Note: the PDK is modified. The flow below ran on IHP SG13G2 with a modified .lib file, in which the cells' delays, pin capacitances and power were randomly rescaled. The results are therefore not those of the original IHP SG13G2. The other PDK files (.lef, .gds, wire RC) are unchanged.

**config.mk**
```make
export PLATFORM = ihp-sg13g2
export DESIGN_NAME = bit_slice_1bit
export DESIGN_NICKNAME = d
export VERILOG_FILES = /design/src/rtl/alu_pkg.sv /design/src/rtl/full_adder_1bit.sv /design/src/rtl/bit_slice_1bit.sv
export SDC_FILE = /design/constraint.sdc
export NUM_CORES = 1
export LEC_CHECK = 0
export BUFFER_PORTS_ARGS = -buffer_cell sg13g2_buf_2
export CORE_AREA = 18 18 81 84
export CTS_CLUSTER_SIZE = 7
export DETAILED_ROUTE_END_ITERATION = 6
export DIE_AREA = 0 0 99 102
export LIB_FILES = /design/modified/sg13g2_stdcell_typ_1p20V_25C.lib
export SLEW_MARGIN = 40
export SYNTH_ARGS = -nofsm -noshare
export SYNTH_HDL_FRONTEND = slang
export SYNTH_SLANG_ARGS = --single-unit
```
**constraint.sdc**
```tcl
create_clock -name clk -period 1.05 [get_ports clk]
set_input_delay 0.0525 -clock clk [delete_from_list [all_inputs] [get_ports clk]]
set_output_delay 0.0525 -clock clk [all_outputs]
set_load 0.01 [all_outputs]
```
**src/rtl/alu_pkg.sv**
```systemverilog
// Operation codes and B-invert decode shared by the ALU slice and its parent.
// Pure definitions: no logic, no latency.
package alu_pkg;

  localparam logic [2:0] CTRL_ADD = 3'b000;
  localparam logic [2:0] CTRL_SUB = 3'b001;
  localparam logic [2:0] CTRL_XOR = 3'b010;
  localparam logic [2:0] CTRL_SLT = 3'b011;
  localparam logic [2:0] CTRL_MUL = 3'b100;

  // SLT runs the adder as a subtract so the MSB set bit gives the sign of a-b.
  function automatic logic ctrl_is_sub(input logic [2:0] ctrl);
    return (ctrl == CTRL_SUB) || (ctrl == CTRL_SLT);
  endfunction

endpackage

```
**src/rtl/full_adder_1bit.sv**
```systemverilog
// One-bit full adder for the ALU ripple chain.
// Purely combinational, zero latency, no flow control.
module full_adder_1bit (
  input  logic a,
  input  logic b,
  input  logic cin,
  output logic sum,
  output logic cout
);

  assign sum  = a ^ b ^ cin;
  assign cout = (a & b) | (a & cin) | (b & cin);

endmodule

```
**src/rtl/bit_slice_1bit.sv**
```systemverilog
// One-bit ALU slice: B-invert, full adder, result mux and registered result bit.
// Carry/set/ovf combinational; out updates one edge after res when en=1, else holds.
module bit_slice_1bit
  import alu_pkg::*;
(
  input  logic       clk,
  input  logic       rst,
  input  logic       en,
  input  logic       a,
  input  logic       b,
  input  logic       cin,
  input  logic       less,
  input  logic [2:0] ctrl,
  output logic       out,
  output logic       cout,
  output logic       set,
  output logic       ovf
);

  logic bx;
  logic sum;
  logic res;
  logic out_d;
  logic out_q;

  assign bx = b ^ ctrl_is_sub(ctrl);

  full_adder_1bit u_fa (
    .a    (a),
    .b    (bx),
    .cin  (cin),
    .sum  (sum),
    .cout (cout)
  );

  assign set = sum;
  assign ovf = cin ^ cout;

  always_comb begin
    res = 1'b0;
    case (ctrl)
      CTRL_ADD: res = sum;
      CTRL_SUB: res = sum;
      CTRL_XOR: res = a ^ b;
      CTRL_SLT: res = less;
      CTRL_MUL: res = a & b;
      default:  res = 1'b0;
    endcase
  end

  always_comb begin
    out_d = out_q;
    if (en) begin
      out_d = res;
    end
  end

  always_ff @(posedge clk or posedge rst) begin
    if (rst) begin
      out_q <= 1'b0;
    end else begin
      out_q <= out_d;
    end
  end

  assign out = out_q;

endmodule

```
**ihp-sg13g2_excerpts/config.mk**
```make
# Excerpt of ihp-sg13g2/config.mk
# A value set with ?= is a default, which the design's own settings replace.
export DONT_USE_CELLS += \
sg13g2_lgcp_1 \
sg13g2_sighold \
sg13g2_slgcp_1 \
sg13g2_dfrbp_2
export MIN_ROUTING_LAYER    ?= Metal2
export MAX_ROUTING_LAYER    ?= Metal5
```
**ihp-sg13g2_excerpts/tech.lef**
```lef
# Excerpt of ihp-sg13g2/lef/sg13g2_tech.lef
LAYER Metal2
  TYPE ROUTING ;
  DIRECTION VERTICAL ;
  PITCH 0.48 ;
  WIDTH 0.20 ;
END Metal2
LAYER Metal3
  TYPE ROUTING ;
  DIRECTION HORIZONTAL ;
  PITCH 0.42 ;
  WIDTH 0.20 ;
END Metal3
LAYER Metal4
  TYPE ROUTING ;
  DIRECTION VERTICAL ;
  PITCH 0.48 ;
  WIDTH 0.20 ;
END Metal4
LAYER Metal5
  TYPE ROUTING ;
  DIRECTION HORIZONTAL ;
  PITCH 0.42 ;
  WIDTH 0.20 ;
END Metal5
# Excerpt of ihp-sg13g2/lef/sg13g2_stdcell.lef
SITE CoreSite
  CLASS CORE ;
  SIZE 0.48 BY 3.78 ;
END CoreSite
```
**ihp-sg13g2_excerpts/setRC.tcl**
```tcl
# Excerpt of ihp-sg13g2/setRC.tcl
# kohm/um and pF/um, for estimates until the routed wires are extracted.
set_layer_rc -layer Metal2 -resistance 2.53519E-03 -capacitance 1.69121E-04
set_layer_rc -layer Metal3 -resistance 1.54329E-03 -capacitance 1.82832E-04
set_layer_rc -layer Metal4 -resistance 6.31424E-04 -capacitance 1.66454E-04
set_layer_rc -layer Metal5 -resistance 6.84051E-04 -capacitance 8.57431E-05
set_wire_rc -signal -resistance 2.07259E-03 -capacitance 1.73072E-04
set_wire_rc -clock -resistance 2.48603E-03 -capacitance 1.44812E-04
```
**ihp-sg13g2_excerpts/modified/cells.lib**
```liberty
/* Modified .lib (not the original IHP SG13G2 values) */
/* An excerpt, not the whole library; the values are the modified ones that the flow read. Cells:
   for some kinds of gate, the type with the most instances after synthesis of the first run. It
   also covers part of the worst setup path after synthesis of the first run. Delay tables are given
   for some arcs of that path, cut to the rows and columns near its slews and loads. Of an arc's
   conditions, only those that set its delay on the path are kept. Further tables are examples, with
   their first few index points only. Other cells, attributes and tables are omitted. */
/* /design/modified/sg13g2_stdcell_typ_1p20V_25C.lib (modified) */
library (sg13g2_stdcell_typ_1p20V_25C) {
  delay_model : table_lookup;
  capacitive_load_unit (1,pf);
  leakage_power_unit : "1pW";
  time_unit : "1ns";
  voltage_unit : "1V";
  nom_voltage : 1.2;
  power_lut_template (POWER_7x7ds1) {
    variable_1 : input_transition_time;
    variable_2 : total_output_net_capacitance;
  }
  lu_table_template (TIMING_DELAY_7x7ds1) {
    variable_1 : input_net_transition;
    variable_2 : total_output_net_capacitance;
  }
  power_lut_template (passive_POWER_7x1ds1) {
    variable_1 : input_transition_time;
  }
  cell (sg13g2_a21oi_2) {
    area : 14.5152;
    pin (Y) {
      direction : "output";
      function : "!((A1*A2)+B1)";
      max_capacitance : 0.6;
      timing () {
        related_pin : "A2";
        timing_sense : negative_unate;
        timing_type : combinational;
        cell_fall (TIMING_DELAY_7x7ds1) {
          index_1 ("0.0186, 0.0966");
          index_2 ("0.001, 0.0468, 0.078");
          values ( \
            "0.019548, 0.066204, 0.0969912", \
            "0.0329762, 0.0841498, 0.115181" \
          );
        }
      }
    }
    pin (A1) {
      direction : "input";
      capacitance : 0.00482482;
    }
    pin (A2) {
      direction : "input";
      capacitance : 0.00504663;
    }
    pin (B1) {
      direction : "input";
      capacitance : 0.00468129;
    }
  }
  cell (sg13g2_a22oi_1) {
    area : 10.8486;
    cell_leakage_power : 68.0439;
    pin (Y) {
      direction : "output";
      function : "!((A1*A2)+(B1*B2))";
      max_capacitance : 0.3;
    }
    pin (A1) {
      direction : "input";
      capacitance : 0.002576;
    }
    pin (A2) {
      direction : "input";
      capacitance : 0.00256942;
    }
    pin (B1) {
      direction : "input";
      capacitance : 0.00252143;
    }
    pin (B2) {
      direction : "input";
      capacitance : 0.00250277;
    }
  }
  cell (sg13g2_and2_1) {
    area : 9.072;
    cell_leakage_power : 105.96;
    pin (X) {
      direction : "output";
      function : "(A*B)";
      max_capacitance : 0.3;
      timing () {
        related_pin : "B";
        timing_sense : positive_unate;
        timing_type : combinational;
        cell_rise (TIMING_DELAY_7x7ds1) {
          index_1 ("0.0186, 0.0966, 0.174");
          index_2 ("0.001, 0.0234");
          values ( \
            "0.0446446, 0.0880154", \
            "0.0641227, 0.107991", \
            "0.0774018, 0.122025" \
          );
        }
      }
    }
    pin (A) {
      direction : "input";
      capacitance : 0.00277139;
    }
    pin (B) {
      direction : "input";
      capacitance : 0.00276437;
    }
  }
  cell (sg13g2_buf_4) {
    area : 14.5152;
    pin (X) {
      direction : "output";
      function : "A";
      max_capacitance : 1.2;
      timing () {
        related_pin : "A";
        timing_sense : positive_unate;
        timing_type : combinational;
        cell_fall (TIMING_DELAY_7x7ds1) {
          index_1 ("0.0186, 0.0966");
          index_2 ("0.001, 0.0936, 0.156");
          values ( \
            "0.0437112, 0.0886522, 0.113441", \
            "0.0698916, 0.115539, 0.140437" \
          );
        }
      }
    }
    pin (A) {
      direction : "input";
      capacitance : 0.0029247;
    }
  }
  cell (sg13g2_buf_8) {
    area : 23.5872;
    cell_leakage_power : 415.614;
    pin (X) {
      direction : "output";
      function : "A";
      max_capacitance : 2.4;
    }
    pin (A) {
      direction : "input";
      capacitance : 0.00676697;
    }
  }
  cell (sg13g2_dfrbpq_1) {
    area : 48.9888;
    cell_leakage_power : 219.522;
    pin (Q) {
      direction : "output";
      function : "IQ";
      max_capacitance : 0.3;
      timing () {
        related_pin : "CLK";
        timing_sense : non_unate;
        timing_type : rising_edge;
        cell_rise (TIMING_DELAY_7x7ds1) {
          index_1 ("0.0186, 0.0966, 0.174");
          index_2 ("0.001, 0.0234, 0.039");
          values ( \
            "0.101603, 0.144011, 0.172167", \
            "0.126024, 0.168806, 0.197037", \
            "0.142709, 0.185413, 0.213636" \
          );
        }
      }
    }
    pin (CLK) {
      direction : "input";
      capacitance : 0.00285277;
      internal_power () {
        rise_power (passive_POWER_7x1ds1) {
          index_1 ("0.0186, 0.0966, 0.174");
          values ( \
            "0.0149132, 0.0143917, 0.0144273" \
          );
        }
      }
    }
    pin (D) {
      direction : "input";
      capacitance : 0.00146221;
    }
    pin (RESET_B) {
      direction : "input";
      capacitance : 0.00523926;
    }
    ff (IQ,IQN) {
      clear : "RESET_B'";
      clocked_on : "CLK";
      next_state : "D";
    }
  }
  cell (sg13g2_inv_1) {
    area : 5.4432;
    cell_leakage_power : 25.8313;
    pin (Y) {
      direction : "output";
      function : "!(A)";
      max_capacitance : 0.3;
      timing () {
        related_pin : "A";
        timing_sense : negative_unate;
        timing_type : combinational;
        cell_rise (TIMING_DELAY_7x7ds1) {
          index_1 ("0.0186, 0.0966");
          index_2 ("0.001, 0.0234, 0.039");
          values ( \
            "0.0123388, 0.0509381, 0.0768822", \
            "0.0239, 0.0764274, 0.103405" \
          );
        }
      }
    }
    pin (A) {
      direction : "input";
      capacitance : 0.00266673;
    }
  }
  cell (sg13g2_mux2_1) {
    area : 18.144;
    cell_leakage_power : 103.462;
    pin (X) {
      direction : "output";
      function : "(!S*A0)+(S*A1)";
      max_capacitance : 0.3;
      timing () {
        related_pin : "A0";
        timing_sense : positive_unate;
        timing_type : combinational;
        cell_fall (TIMING_DELAY_7x7ds1) {
          index_1 ("0.0186, 0.0966");
          index_2 ("0.001, 0.0234");
          values ( \
            "0.0709453, 0.12528", \
            "0.0940116, 0.149142" \
          );
        }
      }
    }
    pin (A0) {
      direction : "input";
      capacitance : 0.00208541;
    }
    pin (A1) {
      direction : "input";
      capacitance : 0.00216346;
    }
    pin (S) {
      direction : "input";
      capacitance : 0.00378773;
    }
  }
  cell (sg13g2_nand2_1) {
    area : 7.2576;
    cell_leakage_power : 40.6228;
    pin (Y) {
      direction : "output";
      function : "!(A*B)";
      max_capacitance : 0.3;
      timing () {
        related_pin : "A";
        timing_sense : negative_unate;
        timing_type : combinational;
        cell_rise (TIMING_DELAY_7x7ds1) {
          index_1 ("0.0186, 0.0966, 0.174");
          index_2 ("0.001, 0.0234");
          values ( \
            "0.0181744, 0.0694882", \
            "0.0349645, 0.10361", \
            "0.0433434, 0.130646" \
          );
        }
      }
    }
    pin (A) {
      direction : "input";
      capacitance : 0.00230874;
    }
    pin (B) {
      direction : "input";
      capacitance : 0.0023825;
    }
  }
  cell (sg13g2_nor2_1) {
    area : 7.2576;
    cell_leakage_power : 33.1694;
    pin (Y) {
      direction : "output";
      function : "!(A+B)";
      max_capacitance : 0.3;
      timing () {
        related_pin : "A";
        timing_sense : negative_unate;
        timing_type : combinational;
        cell_rise (TIMING_DELAY_7x7ds1) {
          index_1 ("0.0186, 0.0966, 0.174");
          index_2 ("0.001, 0.0234, 0.039");
          values ( \
            "0.0377531, 0.155625, 0.236426", \
            "0.0590495, 0.183636, 0.264709", \
            "0.0706212, 0.208076, 0.290183" \
          );
        }
      }
    }
    pin (A) {
      direction : "input";
      capacitance : 0.00328393;
    }
    pin (B) {
      direction : "input";
      capacitance : 0.00315258;
    }
  }
  cell (sg13g2_o21ai_1) {
    area : 9.072;
    cell_leakage_power : 75.984;
    pin (Y) {
      direction : "output";
      function : "!((A1+A2)*B1)";
      max_capacitance : 0.3;
      timing () {
        related_pin : "A1";
        timing_sense : negative_unate;
        timing_type : combinational;
        cell_rise (TIMING_DELAY_7x7ds1) {
          index_1 ("0.0186, 0.0966");
          index_2 ("0.001, 0.0234");
          values ( \
            "0.0474575, 0.158775", \
            "0.0676973, 0.181783" \
          );
        }
      }
      internal_power () {
        related_pin : "B1";
        rise_power (POWER_7x7ds1) {
          index_1 ("0.0186, 0.0966");
          index_2 ("0.001, 0.0234, 0.039");
          values ( \
            "0.00136365, 0.00177718, 0.00177104", \
            "0.00124016, 0.00158713, 0.0016185" \
          );
        }
      }
    }
    pin (A1) {
      direction : "input";
      capacitance : 0.00256238;
    }
    pin (A2) {
      direction : "input";
      capacitance : 0.00253886;
    }
    pin (B1) {
      direction : "input";
      capacitance : 0.00243932;
    }
  }
  cell (sg13g2_xnor2_1) {
    area : 14.5152;
    cell_leakage_power : 111.017;
    pin (Y) {
      direction : "output";
      function : "!(A^B)";
      max_capacitance : 0.3;
      internal_power () {
        related_pin : "B";
        rise_power (POWER_7x7ds1) {
          index_1 ("0.0186, 0.0966, 0.174");
          index_2 ("0.001, 0.0234, 0.039");
          values ( \
            "0.00707965, 0.00705022, 0.00688961", \
            "0.00677955, 0.00691986, 0.00688576", \
            "0.00678451, 0.00693226, 0.00688332" \
          );
        }
      }
    }
    pin (A) {
      direction : "input";
      capacitance : 0.0059591;
    }
    pin (B) {
      direction : "input";
      capacitance : 0.00539361;
    }
  }
  cell (sg13g2_xor2_1) {
    area : 14.5152;
    pin (X) {
      direction : "output";
      function : "(A^B)";
      max_capacitance : 0.3;
      timing () {
        related_pin : "A";
        timing_sense : positive_unate;
        timing_type : combinational;
        when : "!B";
        cell_fall (TIMING_DELAY_7x7ds1) {
          index_1 ("0.0186, 0.0966");
          index_2 ("0.001, 0.0234");
          values ( \
            "0.0657427, 0.111892", \
            "0.0874365, 0.134347" \
          );
        }
      }
    }
    pin (A) {
      direction : "input";
      capacitance : 0.00608999;
    }
    pin (B) {
      direction : "input";
      capacitance : 0.00544375;
    }
  }
}
```
Results with the modified .lib:
=== Cells and area after synthesis of the first run, for the excerpt's cell types ===
{| class="wikitable"
|+ Instances and area
! cell type !! count !! area (µm²)
|-
| xnor2_1 || 5 || 72.6
|-
| o21ai_1 || 3 || 27.2
|-
| nor2_1 || 3 || 21.8
|-
| a22oi_1 || 2 || 21.7
|-
| nand2_1 || 2 || 14.5
|-
| inv_1 || 2 || 10.9
|-
| dfrbpq_1 || 1 || 49.0
|-
| buf_8 || 1 || 23.6
|-
| mux2_1 || 1 || 18.1
|-
| a21oi_2 || 1 || 14.5
|-
| buf_4 || 1 || 14.5
|-
| xor2_1 || 1 || 14.5
|-
| and2_1 || 1 || 9.1
|-
| other types (7) || 8 || 76.2
|-
| total || 32 || 388.2
|}

=== Worst setup path after synthesis of the first run, arc by arc ===
OpenSTA, ideal clock, no wires.

* Path type: input-to-reg
* Input arrival: 0.0525 ns

{| class="wikitable"
|+ Arc by arc
! cell type !! arc !! edge in and out !! slew at the input (ns) !! fanout !! load capacitance (pF) !! cell delay (ns)
|-
| buf_4 || A -> X || fall -> fall || 0.0000 || 6 || 0.0256 || 0.0494
|-
| xor2_1 || A -> X || fall -> fall || 0.0236 || 1 || 0.0020 || 0.0693
|-
| mux2_1 || A0 -> X || fall -> fall || 0.0260 || 1 || 0.0025 || 0.0768
|-
| a22oi_1 || A2 -> Y || fall -> rise || 0.0247 || 1 || 0.0028 || 0.0357
|-
| and2_1 || B -> X || rise -> rise || 0.0315 || 1 || 0.0051 || 0.0559
|-
| a21oi_2 || A2 -> Y || rise -> fall || 0.0220 || 1 || 0.0015 || 0.0206
|}

* Arrival time: 0.3602 ns
* Required time: 0.9750 ns
* Setup slack: 0.6148 ns

Results with the modified .lib:
==> impl_results.md, run 1 <==
- Synth Register Bits: 1
- Placed insts: 42
- Hold Crit Class: in -> reg
- Least-Margin Pin Slew: 0.127 ns
- Overflow after GRT: 0
- Post-DP HPWL: between 800 and 900 um
- Routed WL per cell: around 23 um
- R2R Path End: out$_DFFE_PP0P_
- Fmax achieved: between 1500 and 2000 MHz
- Tap cell count: 0
- Seq. pwr: between 70 and 80 uW
- Worst R2R Start: out$_DFFE_PP0P_
- Final setup TNS: 0 ns
- Post-CTS Setup Inserts: 0
- Top contributor to total power: combinational logic
- Max Cap Viol: 0
- Port Buf Inserts: 13
- Antenna violations before repair: 0
- Clock slew at reported path FFs: 0 ns
- Initial Util: 0.0968
- Share of the synthesized area in the top cell type: 0.187
- Kind of launch point of the worst setup path: input pin
- # diodes: 0
- Routed WL: approximately 980 um
- Final period util: 0.528
- P_comb: 85.0 uW
- Number of gates resized after CTS: 0
- Synth unique cells: 20
- Synth top area cells: xnor2_1 (19%), dfrbpq_1 (13%), o21ai_1 (7.0%)
- First drt pass iteration count: 4
- Minimum clock period: roughly 0.55 ns
- Mapped Area: about 390 um2
- Status: completed
- Post-Syn Instances: 32
- Remaining DRCs: 0
- Skew final: 0 ns
- Drt initial violations: 22
- Post-synth top area cell: xnor2_1
- RSZ-0062 raised after global routing: false
- Number of hold violations in the final report: 0
- Via count: approximately 230
- Cells on worst reg2reg path: 2
- Slew Limit Headroom: 0.949
- Top-count cell post-synth: xnor2_1
- Worst Path Arrival: ~0.50 ns
- Hold Slack: 0.174 ns
- Dpl ws: 0.490 ns
- Clock latency on the worst-skew pair: 0 ns
- Leak: between 0.09 and 0.1 uW
- Layout cell share with drive strength beyond 1: 0.357
- Final worst slack: 0.496 ns
- Worst setup path startpoint: ctrl[2]
- Max-fanout violation count: 0
- GR Util All Layers: 0.0139
- Nets@finish: 54
- Seq pwr share: 0.477
- Final Slew Violations: 0
- Vias per cell: between 5 and 6
- Hold-fix buffers, CTS: 0
- Worst R2R Setup Slack: roughly 0.79 ns
- Sw frac: 0.249
- Syn_area_per_cell: around 12 um2
- Final setup violation count: 0
- Area grow syn2layout: 18.7%
- DRT antenna net count: 0
- Fin util: 0.115
- Post-synth top flop: dfrbpq_1
- Max FFs per register: 1
- WP data required: 1.00 ns
- Top fanout value on the critical path: 6
- Fin cells: 42
- Die Y: just over 100 um
- Synth Net Count: 42
- Post-synthesis sequential area ratio: 0.126
- Critical Path End: ovf
- IO Pins: 14
- Core ar.: between 4000 and 5000 um2
- CP Class: in -> out
- Worst Setup End Kind: primary output
- Vias in the first global route: 272
- Die Span X: 99 um
- Cell Pwr Density: 353 nW/um2
- Worst vdd ir: between 0.8 and 0.9 mV
- Die area: 10100 um2
- First-pass GRT wire length: 1.63 mm
- Internal power: between 100 and 150 uW
- Row count: 17
- Top cells by count, synth: xnor2_1 (5), nor2_1 (3), o21ai_1 (3)
- Routability cong.: a little under 0.5
- Comb power frac: 0.522
- Net switching power: 40.5 uW
- YS warnings: 1
- Largest net degree at the start of global routing: 7
power by group through the flow:
stage	sequential [uW]	combinational, uW	clock (uW)
after floorplan	78.9	51.9	0
after global placement	77.8	83.3	0
after detailed placement	77.7	85.9	0
after CTS	77.7	86.3	0
after global routing	78.2	95.2	0
worst max-delay path, stage by stage:
cell and delay, ns:
buf_2 0.06, nand2b_1 0.07, xnor2_1 0.12, nand2_1 0.07
o21ai_1 0.06, buf_2 0.06
placed cells by master (no fill, tap or decap), types with 2 or more instances in the layout:
| master | count |
|---|---|
| o21ai_1 | 3 |
| buf_2 | 13 |
| a22oi_1 | 2 |
| inv_1 | 2 |
| nand2_1 | 2 |
| nor2_1 | 3 |
| xnor2_1 | 5 |
| nor2b_1 | 2 |
final cells by class:
class / count / area [um2]
fillers: 315 / 3550
inverters: 2 / 10.9
multi-input cells: 26 / 283
flip-flops and latches: 1 / 49.0
repair buffers: 13 / 118
logic make-up (layout without fill, tap and decap cells):
kind of cell              Yosys count  after routing  share of synthesized area
AOI/OAI and AO/OA                   7              7                      0.187
xor gates and xnor gates            6              6                      0.224
buffers and inverters               5             15                      0.145
DFF                                 1              1                      0.126
muxes                               1              1                     0.0467
and+or+nand+nor                    12             12                      0.271
worst min-delay path by stage:
stage | from | to | slack (ns) | depth (start not counted)
after floorplan | en | out$_DFFE_PP0P_ | 0.12 | 2
after global placement | en | out$_DFFE_PP0P_ | 0.17 | 3
after detailed placement | rst | out$_DFFE_PP0P_ | 0.18 | 2
after CTS | rst | out$_DFFE_PP0P_ | 0.18 | 2
after global routing | rst | out$_DFFE_PP0P_ | 0.19 | 2
final | en | out$_DFFE_PP0P_ | 0.17 | 3
per-layer routing:
layer	wire (um)	GRT usage
Metal4	16	0
Metal2	363	0.0263
Metal3	602	0.0286
Metal5	0	0
metrics by stage:
step,power [uW],area (um2)
finish,163,461
global route,173,461
CTS,164,461
detailed placement,164,461
global placement,161,461
floorplan,131,388
Note: power is estimated with default switching activity, not from simulation.
==> inputs of run 2 (changes only) <==
--- a/config.mk
+++ b/config.mk
@@ -5,6 +5,7 @@
 export SDC_FILE = /design/constraint.sdc
 export NUM_CORES = 1
 export LEC_CHECK = 0
+export ABC_AREA = 1
 export BUFFER_PORTS_ARGS = -buffer_cell sg13g2_buf_2
 export CORE_AREA = 18 18 81 84
 export CTS_CLUSTER_SIZE = 7
==> constraint.sdc (replaced) <==
create_clock -name clk -period 0.8 [get_ports clk]
set_input_delay 0.04 -clock clk [delete_from_list [all_inputs] [get_ports clk]]
set_output_delay 0.04 -clock clk [all_outputs]
set_load 0.01 [all_outputs]
Results with the modified .lib:
==> impl_results.md, run 2 <==
- Slew Limit Headroom: 0.966
- Synth Register Bits: 1
- Max FFs per register: 1
- Fin util: 0.0995
- Worst Path Arrival: around 0.40 ns
- Worst vdd ir: 0.631 mV
- Top-count cell post-synth: a21oi_1
- Worst Hold Path Cells: 3
- Syn_area_per_cell: approximately 10 um2
- Clock slew at reported path FFs: 0 ns
- Fin cells: 41
- Die area: a little over 10000 um2
- Skew final: 0 ns
- Routed WL per cell: ~21 um
- Layout cell share with drive strength beyond 1: 0.390
- Final period util: 0.600
- Seq. pwr: a little over 100 uW
- Routed WL: ~840 um
- Synth Net Count: 38
- Fillers: roughly 320
- Commonest non-fill, non-tap cell in the layout: buf_2
- Row count: 17
- Synth top area cells: a21oi_1 (19%), dfrbpq_1 (17%), nand3_1 (16%)
- Largest net degree at the start of global routing: 5
- Antenna violations before repair: 0
- Min-Delay Startpoint: en
- Number of gates resized after CTS: 0
- Hold Crit Class: in -> reg
- Minimum clock period: ~0.48 ns
- P_comb: around 86 uW
- CP Cell Sequence: buf_2 > inv_4 > a21oi_1 > inv_2 > nand3_1 > nand3_1 > nand3_1 > nand2_1 > a21oi_2
- Max-fanout violation count: 0
- # diodes: 0
- First-pass GRT wire length: approximately 1.3 mm
- Sw frac: 0.216
- Seq pwr share: 0.541
- Crit path top cell by count: nand3_1
- Worst Setup End Kind: register
- Fmax achieved: around 2100 MHz
- Placed insts: 41
- Cell Pwr Density: 469 nW/um2
- Final worst slack: between 0.3 and 0.4 ns
- Top contributor to total power: registers
- Mapped Area: roughly 280 um2
- CP Class: in -> reg
- Overflow after GRT: 0
- CP max stage delay: ~0.09 ns
- IO Pins: 14
- Hold EP: out$_DFFE_PP0P_
- Sequential Area: slightly below 50 um2
- Status: completed
- R2R Path End: out$_DFFE_PP0P_
- Final Slew Violations: 0
- Dpl ws: roughly 0.32 ns
- Final setup TNS: 0 ns
- Synth unique cells: 13
- Post-synth top flop: dfrbpq_1
- Final setup violation count: 0
- RSZ-0062 raised after global routing: false
- Remaining DRCs: 0
- Post-CTS Setup Inserts: 0
- First drt pass iteration count: 2
- DRT antenna net count: 0
- Clock latency on the worst-skew pair: 0 ns
- Top fanout value on the critical path: 4
- Most frequent cells in the layout: buf_2 (13), a21oi_1 (6), nand3_1 (5), inv_1 (5)
- Share of the synthesized area in the top cell type: 0.194
- Metal3 wire len: roughly 160 um
- Internal power: 147 uW
- Post-synth top area cell: a21oi_1
- Worst R2R Setup Slack: roughly 0.54 ns
- Hold-fix buffers, CTS: 0
- DR WL Metal4: between 15 and 20 um
- Multi-input gate area: 187 um2
- Net switching power: between 40 and 50 uW
- Comb power frac: 0.458
- GR Util All Layers: 0.0112
- Initial Util: 0.0701
- Area grow syn2layout: 41.9%
- Post-DP HPWL: approximately 800 um
- WL Metal2: between 600 and 700 um
- Top cells by count, synth: a21oi_1 (6), inv_1 (5), nand3_1 (5)
- Cells on worst reg2reg path: 2
- Core ar.: ~4000 um2
- Number of hold violations in the final report: 0
- Die Span X: between 90 and 100 um
- YS warnings: 1
- Die Y: roughly 100 um
- Via count: just over 200
- Vias per cell: about 5
- Routability cong.: approximately 0.44
- Leak: approximately 0.099 uW
- Nets@finish: 53
- Slowest CP cell: nand3_1
- Vias in the first global route: 189
- Tap cell count: 0
- Worst R2R Start: out$_DFFE_PP0P_
- Drt initial violations: 10
- Post-synthesis sequential area ratio: 0.174
- Port Buf Inserts: 13
- Kind of launch point of the worst setup path: input pin
- Least-Margin Pin Slew: about 0.085 ns
- WP data required: around 0.7 ns
- Post-Syn Instances: 28
- Max Cap Viol: 0
## run 2: cell count changes in the layout (fill, tap and decap cells not counted), sizes merged, moves of 2 or more
| cell | change |
|---|---|
| inv | +5 |
| o21ai | -3 |
| xnor2 | -5 |
| nand3 | +5 |
| nor2 | -2 |
| a21oi | +5 |
| a22oi | -2 |
## run 2: worst max path at each step
| stage | startpoint | to | slack [ns] | cells after the start |
|---|---|---|---|---|
| 2_1_floorplan | ctrl[2] | ovf | 0.41 | 6 |
| 3_3_place_gp | ctrl[2] | ovf | 0.34 | 8 |
| 4_1_cts | ctrl[2] | ovf | 0.32 | 8 |
| 3_5_place_dp | ctrl[2] | ovf | 0.32 | 8 |
| 6_report | ctrl[2] | out$_DFFE_PP0P_ | 0.32 | 9 |
| 5_1_grt | ctrl[2] | out$_DFFE_PP0P_ | 0.25 | 9 |
## run 2: critical path: cells and delay by family
family | cells | cell delay [ns]
AOI/OAI and AO/OA | 2 | 0.05
buffers and inverters | 3 | 0.09
and+or+nand+nor | 4 | 0.24
## run 2: through the flow
step / hold WS (ns) / area [um2] / power, uW
after global placement: 0.160 / 399 / 186
final: 0.162 / 399 / 187
after floorplan: 0.112 / 281 / 141
after global routing: 0.170 / 399 / 199
after CTS: 0.162 / 399 / 189
after detailed placement: 0.162 / 399 / 189
## run 2: cells by family (layout without fill, tap and decap cells)
| family | Yosys count | after routing | synth area share |
|---|---|---|---|
| AOI/OAI and AO/OA | 7 | 7 | 0.245 |
| buffers and inverters | 7 | 20 | 0.161 |
| and+or+nand+nor | 12 | 12 | 0.368 |
| xor gates and xnor gates | 1 | 1 | 0.0516 |
| DFF | 1 | 1 | 0.174 |
## run 2: power groups by stage
stage / sequential [uW] / combinational [uW] / clock [uW]
5_1_grt: 102 / 97.0 / 0
4_1_cts: 101 / 87.6 / 0
3_5_place_dp: 101 / 87.5 / 0
3_3_place_gp: 101 / 85.1 / 0
2_1_floorplan: 103 / 38.0 / 0
## run 2: cell type report
class | count | area share
Multi-Input combinational cell | 20 | 0.468
Timing Repair Buffer | 13 | 0.295
Sequential cell | 1 | 0.123
Inverter | 7 | 0.114
## run 2: metal layers
metal / vias to the layer above / track usage / share of wire
Metal1: 120 / - / -
Metal2: 83 / 0.0409 / 0.79
Metal3: 4 / 0.00743 / 0.19
Metal4: 0 / 0 / 0.020
Metal5: - / 0 / 0
